**config.mk**
```make
export PLATFORM = asap7
export DESIGN_NAME = flash_access_arbiter
export DESIGN_NICKNAME = d
export VERILOG_FILES = /design/src/rtl/flash_pkg.sv /design/src/rtl/flash_timeout_timer.sv /design/src/rtl/flash_access_arbiter.sv
export SDC_FILE = /design/constraint.sdc
export NUM_CORES = 1
export LEC_CHECK = 0
export BUFFER_PORTS_ARGS = -buffer_cell BUFx2_ASAP7_75t_R
export CAP_MARGIN = 25
export CORE_ASPECT_RATIO = 0.5
export CORE_UTILIZATION = 50
export CORNER = BC
export DETAILED_ROUTE_END_ITERATION = 10
export GPL_TIMING_DRIVEN = 0
export PLACE_DENSITY = 0.78
export SETUP_SLACK_MARGIN = 20.0
export SLEW_MARGIN = 0
export SYNTH_ARGS = -nofsm -noshare
export SYNTH_HDL_FRONTEND = slang
export SYNTH_SLANG_ARGS = --single-unit
```
**constraint.sdc**
```tcl
# times in ps, capacitances in fF
create_clock -name CLK_50MHZ -period 200 [get_ports CLK_50MHZ]
set_input_delay 40 -clock CLK_50MHZ [delete_from_list [all_inputs] [get_ports CLK_50MHZ]]
set_output_delay 40 -clock CLK_50MHZ [all_outputs]
set_load 1 [all_outputs]
```
**src/rtl/flash_pkg.sv**
```systemverilog
// Shared definitions for the flash access arbiter: FSM states, flow and
// grant encodings, and the default timeout length.
package flash_pkg;

  typedef enum logic [2:0] {
    IDLE      = 3'd0,
    ISSUE     = 3'd1,
    WAIT_BUSY = 3'd2,
    WAIT_DONE = 3'd3,
    COMPLETE  = 3'd4
  } state_t;

  localparam logic FLOW_READ  = 1'b1;
  localparam logic FLOW_WRITE = 1'b0;

  localparam logic GRANT_WR = 1'b0;
  localparam logic GRANT_RD = 1'b1;

  // 20 ms at 50 MHz
  localparam int DEFAULT_TIMEOUT_CYC = 1000000;

endpackage

```
**src/rtl/flash_timeout_timer.sv**
```systemverilog
// Watchdog counter for one flash operation. Counts while enabled and flags
// the cycle in which the count steps onto TIMEOUT_CYC-1.
module flash_timeout_timer
  import flash_pkg::*;
#(
  parameter int TIMEOUT_CYC = DEFAULT_TIMEOUT_CYC
) (
  input  logic CLK_50MHZ,
  input  logic RST,
  input  logic clr,
  input  logic en,
  output logic expired
);

  localparam int CNT_W = $clog2(TIMEOUT_CYC);
  localparam logic [CNT_W-1:0] LAST_STEP = CNT_W'(TIMEOUT_CYC - 2);

  logic [CNT_W-1:0] count;

  // Count cycles spent waiting on the controller; restart on every new issue
  always_ff @(posedge CLK_50MHZ) begin
    if (RST || clr) begin
      count <= '0;
    end else if (en) begin
      count <= count + CNT_W'(1);
    end
  end

  assign expired = en && (count == LAST_STEP);

endmodule

```
**src/rtl/flash_access_arbiter.sv**
```systemverilog
// Round-robin arbiter sharing the flash controller between the RS232 write
// path and the display read path. Drives the trigger/status handshake,
// latches read data and flags stalled operations.
module flash_access_arbiter
  import flash_pkg::*;
#(
  parameter int ADDR_W      = 8,
  parameter int DATA_W      = 8,
  parameter int TIMEOUT_CYC = DEFAULT_TIMEOUT_CYC
) (
  input  logic              CLK_50MHZ,
  input  logic              RST,
  input  logic              wr_req,
  input  logic [ADDR_W-1:0] wr_addr,
  input  logic [DATA_W-1:0] wr_data,
  output logic              wr_ack,
  input  logic              rd_req,
  input  logic [ADDR_W-1:0] rd_addr,
  output logic [DATA_W-1:0] rd_data,
  output logic              rd_valid,
  output logic [ADDR_W-1:0] fl_addr,
  output logic [DATA_W-1:0] fl_wdata,
  input  logic [DATA_W-1:0] fl_rdata,
  output logic              fl_flow,
  output logic              fl_trg,
  input  logic              fl_status,
  output logic              err,
  output logic              busy
);

  state_t state, state_n;

  logic              grant, grant_n;
  logic              last_grant, last_grant_n;
  logic              pick;
  logic [ADDR_W-1:0] fl_addr_n;
  logic [DATA_W-1:0] fl_wdata_n;
  logic              fl_flow_n;
  logic [DATA_W-1:0] rd_data_n;
  logic              err_n;
  logic              timer_clr;
  logic              timer_en;
  logic              timer_expired;

  flash_timeout_timer #(
    .TIMEOUT_CYC(TIMEOUT_CYC)
  ) u_timer (
    .CLK_50MHZ(CLK_50MHZ),
    .RST      (RST),
    .clr      (timer_clr),
    .en       (timer_en),
    .expired  (timer_expired)
  );

  // State register
  always_ff @(posedge CLK_50MHZ) begin
    if (RST) begin
      state <= IDLE;
    end else begin
      state <= state_n;
    end
  end

  // Arbitration, handshake sequencing and next values of the latched outputs
  always_comb begin
    state_n      = state;
    grant_n      = grant;
    last_grant_n = last_grant;
    pick         = GRANT_WR;
    fl_addr_n    = fl_addr;
    fl_wdata_n   = fl_wdata;
    fl_flow_n    = fl_flow;
    rd_data_n    = rd_data;
    err_n        = err;
    timer_clr    = 1'b0;
    timer_en     = 1'b0;

    case (state)
      IDLE: begin
        if (wr_req && rd_req) begin
          pick = (last_grant == GRANT_WR) ? GRANT_RD : GRANT_WR;
        end else if (rd_req) begin
          pick = GRANT_RD;
        end else begin
          pick = GRANT_WR;
        end
        if (wr_req || rd_req) begin
          grant_n = pick;
          if (pick == GRANT_RD) begin
            fl_addr_n = rd_addr;
            fl_flow_n = FLOW_READ;
          end else begin
            fl_addr_n  = wr_addr;
            fl_wdata_n = wr_data;
            fl_flow_n  = FLOW_WRITE;
          end
          state_n = ISSUE;
        end
      end

      ISSUE: begin
        timer_clr = 1'b1;
        state_n   = WAIT_BUSY;
      end

      WAIT_BUSY: begin
        timer_en = 1'b1;
        if (fl_status) begin
          state_n = WAIT_DONE;
        end else if (timer_expired) begin
          err_n   = 1'b1;
          state_n = COMPLETE;
        end
      end

      WAIT_DONE: begin
        timer_en = 1'b1;
        if (!fl_status) begin
          if (grant == GRANT_RD) begin
            rd_data_n = fl_rdata;
          end
          state_n = COMPLETE;
        end else if (timer_expired) begin
          err_n   = 1'b1;
          state_n = COMPLETE;
        end
      end

      COMPLETE: begin
        last_grant_n = grant;
        state_n      = IDLE;
      end

      default: begin
        state_n = IDLE;
      end
    endcase
  end

  // Registered outputs; pulses are decoded from the state being entered
  always_ff @(posedge CLK_50MHZ) begin
    if (RST) begin
      grant      <= GRANT_WR;
      last_grant <= GRANT_WR;
      fl_addr    <= '0;
      fl_wdata   <= '0;
      fl_flow    <= FLOW_READ;
      rd_data    <= '0;
      err        <= 1'b0;
      fl_trg     <= 1'b0;
      wr_ack     <= 1'b0;
      rd_valid   <= 1'b0;
      busy       <= 1'b0;
    end else begin
      grant      <= grant_n;
      last_grant <= last_grant_n;
      fl_addr    <= fl_addr_n;
      fl_wdata   <= fl_wdata_n;
      fl_flow    <= fl_flow_n;
      rd_data    <= rd_data_n;
      err        <= err_n;
      fl_trg     <= (state_n == ISSUE);
      wr_ack     <= (state_n == COMPLETE) && (grant_n == GRANT_WR);
      rd_valid   <= (state_n == COMPLETE) && (grant_n == GRANT_RD);
      busy       <= (state_n != IDLE);
    end
  end

endmodule

```
; ---- Word level (Yosys, flattened, before mapping)
; Index checks and enable logic that the tools add are counted.
[classes]
n_addsub = 1
mul = 0
div_mod_pow = 0
magnitude_cmp = 0
n_eq_ne = 9
n_shift = 0
mux = 19
bitwise_logic = 3
n_reduce_logical = 14
[ops]
columns = operator, n
row1 = "adder 20 x 1 -> 20 bit, second input constant", 1
row2 = "equality test 20 bit, second input constant", 1
row3 = 2-to-1 mux 1 bit, 12
row4 = 2-to-1 mux 3 bit, 4
row5 = case mux 3 bit (4 select lines), 1
row6 = AND reduction 3 bit, 3
row7 = 2-to-1 mux 8 bit, 1
row8 = "equality test 3 x 1 -> 1 bit, second input constant", 2
row9 = "equality test 3 x 2 -> 1 bit, second input constant", 2
row10 = "equality test 3 bit, second input constant", 2
row11 = logical AND 1 bit, 4
row12 = "inequality test 2 bit, second input constant", 2
row13 = logical NOT 3 bit, 1
row14 = inverter 1 bit, 3
row15 = nonzero test 3 bit, 1
row16 = logical OR 1 bit, 2
row17 = case mux 1 bit (2 select lines), 1
row18 = AND reduction 2 bit, 1
row19 = nonzero test 2 bit, 1
row20 = OR reduction 2 bit, 1
[word_totals]
ff_bits = 55
latch_bits = 0
ram_bits = 0
romBits = 0
in_bits = 37
output_inout_bits = 30
word_cells = 59
mem_count = 0

; ---- Depth between registers and ports, before layout
; Gate-level depths: netlist of run 1.
[logic_depth]
depth_word = 9
mapped_depth = 8
depth_no_buf = 5

; ---- By module
; A second synthesis of run 1 with hierarchy kept.
[unflattened]
hier_cells = 279
hier_area_um2 = 37.383
[modules_own_cells]
columns = mod, n_inst, cells_each, area_each_um2, seq_area_each_um2
row1 = flash_access_arbiter, 1, 169, 22.132, 10.206
row2 = flash_timeout_timer, 1, 110, 15.251, 5.832

; ---- Worst setup path before layout of run 1
; No wires, ideal clock.
[synth_timing]
kind = reg-to-reg
startpoint = register u_timer.count[1]
endpoint = register u_timer.count[10]
setup_ps = 15.2
arrival_ps = 195.7
required_time_ps = 184.8
setup_slack_ps = -10.9
stages_incl_launch_ff = 7
path_buffers = 1
period_less_slack_ps = 210.9
path_cell_list = DFFHQNx1 OR2x2 OR5x1 BUFx6f OR5x2 OAI21x1 AND3x2
[synth_via]
elab_chain_len = 1
[synth_lines]
columns = element, line_no
row1 = from (decl), flash_timeout_timer.sv:18  ; logic [CNT_W-1:0] count;
row2 = from (signal assigned), flash_timeout_timer.sv:25  ; count <= count + CNT_W'(1);
row3 = adder 20 x 1 -> 20 bit, flash_timeout_timer.sv:25
; Every way passes these cells.
; A chain may end at the register's enable or synchronous reset.

; ---- Worst setup path after layout of run 1
[layout_timing]
startpoint = register state[2]
endpoint = register u_timer.count[10]
[layout_via]
elab_chain_len = 3
elab_cells_between_ends = 7
cone_classes = 3 x eq/ne / 2 x mux / 2 x reduce/logical
[layout_lines]
columns = element, line_no
row1 = from (decl), flash_access_arbiter.sv:31  ; state_t state, state_n;
row2 = from (signal assigned), flash_access_arbiter.sv:60  ; state <= state_n;
row3 = equality test 3 x 2 -> 1 bit / equality test 3 x 1 -> 1 bit (equally long branches), flash_access_arbiter.sv:78  ; case (state)
row4 = OR reduction 2 bit (no line) / 2-to-1 mux 1 bit (equally long branches), --
row5 = 2-to-1 mux 1 bit / logical OR 1 bit (equally long branches), "flash_access_arbiter.sv:78, flash_timeout_timer.sv:22"
; Several ways; a longest one is shown, not always the timed one.

==> results of run 1 <==
final timing paths:
path                                     endpoint  depth (start not counted)  startpoint  slack (ps)
worst max-delay path            u_timer.count[10]                          7    state[2]         0.2
worst min-delay path                          err                          2         RST           6
worst max register to register  u_timer.count[10]                          7    state[2]         0.2
worst min register to register                err                          1         err          37
routing by layer:
| layer | vias to the layer above | wire (µm) | global-route usage | share of wire |
|---|---|---|---|---|
| M2 | 1575 | 287 | 0.1621 | 0.37 |
| M6 | 0 | 0 | 0 | 0 |
| M4 | 51 | 62 | 0.02515 | 0.081 |
| M7 | - | 0 | 0 | 0 |
| M1 | 1231 | - | - | - |
| M3 | 153 | 364 | 0.1601 | 0.47 |
| M5 | 0 | 53 | 0.04225 | 0.069 |
where the power goes:
part | total, µW | switching (µW) | internal, µW
Sequential | 553 | 37.7 | 516
Clock | 204 | 128 | 76.0
Combinational | 436 | 196 | 240
through the flow:
step / instances / instance area, µm²
finish: 455 / 50.34
global route: 455 / 50.34
CTS: 446 / 48.36
detailed placement: 415 / 45.17
global placement: 415 / 45.17
floorplan: 306 / 39.15
layout by cell type (no fill, tap or decap), types with 9 or more instances in the layout:
cell	n
OR4x1	9
BUFx2	75
BUFx3	25
DFFHQNx1	52
BUFx6f	13
NAND2x1	21
INVx1	46
AND2x2	24
AND3x1	15
OR3x1	21
OA211x2	25
registers in the layout (all words and copies together), names as in the netlist:
signal	flops
err	1
rd_valid	1
last_grant	1
fl_flow	1
fl_trg	1
fl_addr	8
rd_data	8
wr_ack	1
fl_wdata	8
grant	1
state	3
u_timer.count	20
busy	1
area by class of cell:
cell class                      count  share of cell area
Clock inverter                      1            0.001448
Multi-Input combinational cell    183              0.3930
Buffer                             18             0.04286
Inverter                           50             0.04605
Sequential cell                    55              0.3194
Clock buffer                        7             0.01303
Timing Repair Buffer               97              0.1587
Tap cell                           44             0.02549
kinds of logic (layout without fill, tap and decap cells):
group	Yosys count	after routing	synth area share
AND/OR/NAND/NOR	128	128	0.3086
buffers and inverters	68	173	0.09619
flip-flops	55	55	0.4149
AO/OA/AOI/OAI	48	48	0.1509
XOR/XNOR	7	7	0.02942
repair_timing:
| action | CTS | global route |
|---|---|---|
| setup buffers | 23 | 8 |
| pin swaps | 13 | 30 |
| resized for setup | 11 | 21 |
| endpoints found under the setup margin | 25 | 44 |
| cloned | 0 | 1 |
==> results.md, run 1 <==
* Startpoint Class: flip-flop
* Power Density at roughly 24000 nW/µm²
* ANT nets after route at 0
* Ys flop type: DFFHQNx1
* CTS sink cnt at 55
* Final worst path period need at 199.8 ps
* Kind of critical path: flip-flop to flip-flop
* Post-Syn Area at 38.65 µm²
* # nets final at approximately 450
* Die Ht at about 8 µm
* Relative slew margins at 0.8562
* Final Wtd Congestion at between 0.5 and 0.6
* Vias at 3010
* Drt pass-1 iters at 3
* Multi-input gate area at between 15 and 20 µm²
* CP max stage delay at roughly 48 ps
* WL/cell at 1.688 µm
* Fin crit share at 0.9991
* Share of the synthesized area in the top cell type at 0.4149
* Fin util at 0.6854
* Worst-skew pair later-pin latency at 45 ps
* Slowest cell on crit path: OR5x2
* Critical path required time at 237 ps
* Vias per Instance at 6.615
* Top Ports at 67
* FF+latch count, synth at 55
* Final Hold Fails at 0
* Largest net degree at the start of global routing at 17
* CP endpoint kind: flip-flop
* Initial Util at 0.5262
* Total CTS buffers at 5
* Post-Route WL at 768 µm
* Max_cap viols at 0
* # diodes at 0
* Share of cells above drive strength 1 at 0.5182
* Final setup TNS at 0 ps
* Hold buffers post-CTS at 0
* Residual DRC at 0
* Post-synthesis sequential area ratio at 0.4149
* Fillcell total at 376
* VDD IR max at a little under 10 mV
* CP Max Fanout at 5
* Worst Path Arrival at 237 ps
* Post-Syn Nets at 343
* Core Box Area at 73.45 µm²
* Top cells by area, synth: DFFHQNx1 41%, OA211x2 7.5%, INVx1 5.5%, AND2x2 5.4%, NAND2x1 5.4%
* Vias in the first global route at 2911
* Most used cell, CP: BUFx6f
* Post-Place Setup Slack at -18.21 ps
* Yosys cell types at 35
* Detail Placement HPWL at 555.4 µm
* Maximum clock rate at 5005 MHz
* Most frequent cell after synthesis: DFFHQNx1
* Global-route wire length before repair at 1.225 mm
* Num rows at 22
* Hold Slack at 5.941 ps
* Cell taking the most area after synthesis: DFFHQNx1
* Asr flop ratio synth at 0
* Reg clk slew, reported paths at about 21 ps
* CTS root buf: BUFx4
* CTS max path bufs at 2
* Worst setup margin at 0.1814 ps
* Slew at the pin closest to its max-slew limit at 46.00 ps
* Syn_area_per_cell at ~0.13 µm²
* Gate Count Post-Synth at 306
* Initial DRC count at 39
* Die ar. at 118.6 µm²
* Synth warn at 1
* Area growth syn-to-layout at 30.25%
* Sequential cell area at 16.08 µm²
* Pleak at 0.03673 µW
* GRT Total Usage at 0.07935
* Run status: finished, final reports clean
* Crit path max-delay family: simple AND/OR/NAND/NOR gates
* Port bufs at 65
* Synth top cells by count: 55 x DFFHQNx1, 49 x INVx1, 25 x OA211x2
* Final setup fails at 0
* Crit-path cells: BUFx6f, INVx5, OR5x1, BUFx6f, OR5x2, OAI21x1, AND3x2
* WP buf/inv at 3
* Die Span X at 14.43 µm
* Number of H-tree levels at 2
* RSZ-0062 raised after global routing: true
* Hold WC Path Type: input pin to flip-flop
* CTS tree: built
* Pins over their slew limit at 0
* Clock skew at between 3 and 4 ps
* Final Power at 1193 µW
* GR Overflow Total at 0
No activity file was read; power rests on OpenSTA's default activity.
==> run 2: changes to the inputs <==
- CORE_UTILIZATION: 50 -> 40
- PLACE_DENSITY: 0.78 -> 0.66
- SYNTH_HIERARCHICAL: unset -> 1
- SYNTH_MINIMUM_KEEP_SIZE: unset -> 0
==> run 2 against run 1 <==
  * The run now ends with negative setup slack unresolved
  * Setup slack worse by 24 ps
  * Critical path depth up 3
  * Final area down 5.6%
  * Via count down 5.2%
  * Synthesized cell count down 8.8%
  * Die area up 17%
==> results.md, run 2 <==
* Max_cap viols at 0
* Reg clk slew, reported paths at around 22 ps
* Hold WC Path Type: input pin to flip-flop
* Slowest cell on crit path: DFFHQNx1
* Post-Syn Area at ~37 µm²
* Synth warn at 33
* CTS max path bufs at 2
* CTS root buf: BUFx4
* Placed cells at approximately 400
* RSZ-0062 raised after global routing: true
* Initial DRC count at 66
* Final Power at 917.9 µW
* Top cells by area, synth: DFFHQNx1 43%, OA211x2 6.6%, INVx1 5.0%, AO21x1 4.7%, OAI21x1 4.4%
* Global-route wire length before repair at 1.244 mm
* Worst Path Arrival at 270 ps
* Asr flop ratio synth at 0
* Hold buffers post-CTS at 0
* CTS tree: built
* Kind of critical path: flip-flop to flip-flop
* # diodes at 0
* Vias per Instance at 6.697
* Clock skew at 2.934 ps
* Most common cell after layout, fill and taps aside: BUFx2
* Synth top cells by count: 55 x DFFHQNx1, 43 x INVx1, 21 x OA211x2
* Worst-skew pair later-pin latency at ~45 ps
* Slew at the pin closest to its max-slew limit at 66.00 ps
* Area growth syn-to-layout at 27.07%
* CP max stage delay at 40 ps
* Die Ht at 8.836 µm
* Ys flop type: DFFHQNx1
* FF+latch count, synth at between 50 and 60
* M2 WL at a little over 300 µm
* CP Max Fanout at 3
* Startpoint Class: flip-flop
* Final Wtd Congestion at 0.5529
* Syn_area_per_cell at 0.1340 µm²
* Critical path required time at 246 ps
* WL/cell at 1.800 µm
* Pleak at 0.03320 µW
* Relative slew margins at 0.7937
* CTS sink cnt at between 50 and 60
* Post-Route WL at 767 µm
* Most frequent cells in the layout: 72 x BUFx2, 53 x DFFHQNx1, 41 x INVx1
* Post-synthesis sequential area ratio at 0.4290
* Maximum clock rate at 4463 MHz
* Max reg flops at 20
* Final Hold Fails at 0
* Detail Placement HPWL at approximately 550 µm
* Drt pass-1 iters at 2
* Pins over their slew limit at 0
* Residual DRC at 0
* Power Density at 19320 nW/µm²
* Most frequent cell after synthesis: DFFHQNx1
* Cell taking the most area after synthesis: DFFHQNx1
* Post-Syn Nets at 316
* Core Box Area at 91.85 µm²
* Finished Layout Cells at 426
* Crit path max-delay family: simple AND/OR/NAND/NOR gates
* Crit-path cells: BUFx6f, INVx4, AND2x4, AND4x1, AND5x1, AND4x2, NOR2x1, AO21x1, AO221x2, AO221x1
* Share of the synthesized area in the top cell type at 0.4290
* Vias in the first global route at 2748
* Yosys cell types at 36
* Gate Count Post-Synth at about 280
* Total CTS buffers at 5
* # nets final at 412
* Number of H-tree levels at 2
* Largest net degree at the start of global routing at 17
* Most flops, register: u_timer/count
* Final worst path period need at 224.1 ps
* CP endpoint kind: flip-flop
* Vias at 2853
* Failing checks: negative setup slack
* Run status: complete, but fails checks
* ANT nets after route at 0
* VDD IR max at 4.478 mV
* Die ar. at 138.5 µm²
* GR Overflow Total at 0
* Final setup fails at 22
* GRT Total Usage at 0.06897
* M4 wire length at approximately 52 µm
* M3 WL post-DR at 354 µm
* WP buf/inv at 2
* Num rows at 25
* Port bufs at 66
* Fin crit share at 1.120
* Initial Util at 0.4070
* Worst setup margin at -24.05 ps
* Top Ports at 67
* Share of cells above drive strength 1 at 0.4761
* Die Span X at between 15 and 20 µm
-- run 2: cell types whose count changed after synthesis, sizes merged, moves of 5 or more --
cell / before / now
OR3: 22 / 11
OAI21: 8 / 14
AO22: 0 / 8
XNOR2: 5 / 0
OA21: 4 / 9
INV: 50 / 44
AND2: 24 / 7
AO21: 4 / 20
NAND2: 24 / 12
-- run 2: cell families after synthesis --
| kind of cell | after synthesis | synth area share |
|---|---|---|
| flops | 55 | 0.4290 |
| xor+xnor | 3 | 0.01287 |
| compound gates | 77 | 0.2278 |
| simple gates | 84 | 0.2250 |
| fa+ha+maj | 1 | 0.003510 |
| buf+inv | 59 | 0.1018 |
-- run 2: final timing paths --
path	start	end	slack, ps	depth (start not counted)
max	state[1]	busy	-24	10
min	rd_addr[6]	fl_addr[6]	6	2
max reg2reg	state[1]	busy	-24	10
min reg2reg	fl_addr[2]	fl_addr[2]	45	2
-- run 2: report_power, final --
| part | internal [µW] | switching (µW) |
|---|---|---|
| Combinational | 134 | 106 |
| Sequential | 450 | 9.13 |
| Clock | 83.3 | 135 |
-- run 2: stage by stage --
stage | area (µm²) | hold slack [ps] | setup WS, ps | TNS, ps | utilization
2_1_floorplan | 37.53 | 36.39 | -27.64 | -82.54 | -
3_3_place_gp | 43.80 | 44.87 | -39.36 | -152.0 | 0.4768
3_5_place_dp | 43.80 | 44.67 | -39.17 | -151.5 | 0.4768
4_1_cts | 46.83 | 5.638 | -23.30 | -208.6 | 0.5098
5_1_grt | 47.50 | 3.683 | -26.48 | -324.2 | 0.5171
6_report | 47.50 | 6.346 | -24.05 | -244.1 | 0.5171
-- run 2: per-layer routing --
metal | share of wire | GRT usage | up-vias
M1 | - | - | 1163
M2 | 0.40 | 0.1491 | 1500
M3 | 0.46 | 0.1342 | 133
M4 | 0.068 | 0.02053 | 57
M5 | 0.066 | 0.03193 | 0
M6 | 0 | 0 | 0
M7 | 0 | 0 | -
-- run 2: area by class of cell --
class	instances	area [µm²]
timing repair buffer	89	7.465
sequential	55	16.07
buffer	15	1.881
clock inverter	1	0.1021
tap	50	1.458
inverter	44	2.056
multi-input combinational	165	17.77
fill	460	44.35
clock buffer	7	0.6998
-- run 2: what timing repair did --
item,4_1_cts,5_1_grt
resized for setup,13,6
setup endpoints to repair,25,29
pin swaps,13,4
setup buffers,19,4
==> run 3: changes to the inputs <==
- CTS_BUF_LIST: unset -> BUFx4_ASAP7_75t_R
==> run 3 against run 2 <==
  * The run still ends with negative setup slack unresolved
  * Flip-flop and latch count is the same
  * Register-to-register slack is essentially flat
  * Critical path depth is the same
  * Hold slack lost 0.35 ps
  * Count of clock-buffer cells in the layout shrank 1
  * Non-clock buffer count is the same
  * Maximum frequency grew 0.16%
  * Clock skew grew 0.36 ps
  * Sequential power is essentially flat
  * Highest routed layer unchanged
==> results.md, run 3 (same netlist as run 2, synthesis figures left out) <==
* Most flops, register: u_timer/count
* Die ar. at 138.5 µm²
* Global-route wire length before repair at 1.243 mm
* Slowest cell on crit path: DFFHQNx1
* M3 WL post-DR at about 350 µm
* Num rows at 25
* Finished layout cell area at 47.47 µm²
* CP endpoint kind: flip-flop
* Placed cells at 395
* Drt pass-1 iters at 4
* Residual DRC at 0
* Final setup fails at 22
* Area growth syn-to-layout at 26.99%
* CP Max Fanout at 3
* Startpoint Class: flip-flop
* Finished Layout Cells at 426
* Relative slew margins at 0.7911
* Final setup TNS at -236.4 ps
* GR Overflow Total at 0
* Max reg flops at 20
* CTS max path bufs at 2
* Initial Util at 0.4070
* Number of H-tree levels at 2
* Initial DRC count at 46
* Vias in the first global route at between 2k and 3k
* Most frequent cells in the layout: 71 x BUFx2, 53 x DFFHQNx1, 41 x INVx1
* Worst-skew pair later-pin latency at 45 ps
* CTS sink cnt at 55
* ANT nets after route at 0
* Run status: complete, but fails checks
* Max_cap viols at 0
* Port bufs at 66
* Crit-path cells: BUFx6f, INVx4, AND2x4, AND4x1, AND5x1, AND4x2, NOR2x1, AO21x1, AO221x2, AO221x1
* WL/cell at 1.793 µm
* Detail Placement HPWL at between 500 and 600 µm
* Most common cell after layout, fill and taps aside: BUFx2
* Final Hold Fails at 0
* R2r startpoint: state[1]
* GRT Total Usage at 0.06902
* Clock skew at ~3.3 ps
* CTS root buf: BUFx4
* Final Wtd Congestion at 0.5529
* # nets final at ~410
* Hold buffers post-CTS at 0
* M4 wire length at between 50 and 60 µm
* Pins over their slew limit at 0
* Worst setup margin at -23.69 ps
* CTS tree: built
* Die Span X at 15.67 µm
* Share of cells above drive strength 1 at 0.4761
* Reg clk slew, reported paths at 23 ps
* Largest net degree at the start of global routing at 17
* Pleak at 0.03318 µW
* Vias at 2870
* Total CTS buffers at 5
* Maximum clock rate at 4470 MHz
* Power Density at 19240 nW/µm²
* Placed Area at 43.80 µm²
* Die Ht at roughly 8.8 µm
* Worst Path Arrival at 270 ps
* Core Box Area at 91.85 µm²
* Fin crit share at 1.118
* Hold WC Path Type: input pin to flip-flop
* Slew at the pin closest to its max-slew limit at between 60 and 70 ps
* Kind of critical path: flip-flop to flip-flop
* HP Start: rd_addr[6]
* Failing checks: negative setup slack
* Post-Route WL at 764 µm
* RSZ-0062 raised after global routing: true
* Register-to-Register Setup Slack at -24 ps
* M2 WL at 306 µm
* # diodes at 0
* Critical path required time at 246 ps
* Worst setup path startpoint: state[1]
* Top Ports at 67
* Vias per Instance at about 6.7
* Final worst path period need at ~220 ps
* CP max stage delay at 40 ps
* VDD IR max at around 4.8 mV
[run 3: changes by cell type in the layout (fill, tap and decap cells not counted), sizes merged]
cell	before	now
BUF	111	110
INV	45	46
[run 3: timing repair]
item / in CTS / in global routing
setup buffers: 19 / 4
setup endpoints to repair: 25 / 29
resized for setup: 13 / 6
pin swaps: 13 / 4
[run 3: power breakdown]
group	leakage [µW]	total (µW)	internal [µW]	switching (µW)
Sequential	0.00906	459	450	9.13
Clock	0.000571	214	78.4	136
Combinational	0.0235	240	134	106
Total	0.0332	913	663	251
[run 3: critical path: cells and delay by family, from the launching register on]
family	cells	cell delay (ps)
AO/OA/AOI/OAI	3	62
AND/OR/NAND/NOR	5	100
buffers and inverters	2	21
flip-flops	1	40
[run 3: layout make-up]
cell class	instances	area, µm²
multi-input cells	165	17.77
clock inverters	2	0.1604
plain buffers	15	1.881
well taps	50	1.458
flip-flops and latches	55	16.07
repair buffers	89	7.465
fillers	462	44.38
clock buffers	6	0.6124
inverters	44	2.056
[run 3: stage by stage]
stage	util	hold slack [ps]	power (µW)	setup WS (ps)
finish	0.5168	5.992	913.4	-23.69
global placement	0.4768	44.87	672.5	-39.36
detailed placement	0.4768	44.67	674.5	-39.17
global route	0.5168	3.897	940.6	-26.48
floorplan	-	36.39	621.5	-27.64
CTS	0.5095	5.661	913.2	-23.30
[run 3: final timing paths]
check	end	cells after the start
worst max-delay path	busy	10
worst min-delay path	fl_addr[6]	2
worst max register to register	busy	10
worst min register to register	fl_addr[2]	2
[run 3: per-layer routing]
layer | up-vias | GRT usage | share of wire
M7 | - | 0 | 0
M6 | 0 | 0 | 0
M5 | 0 | 0.03193 | 0.065
M4 | 53 | 0.02053 | 0.072
M3 | 153 | 0.1322 | 0.46
M2 | 1501 | 0.1517 | 0.40
M1 | 1163 | - | -
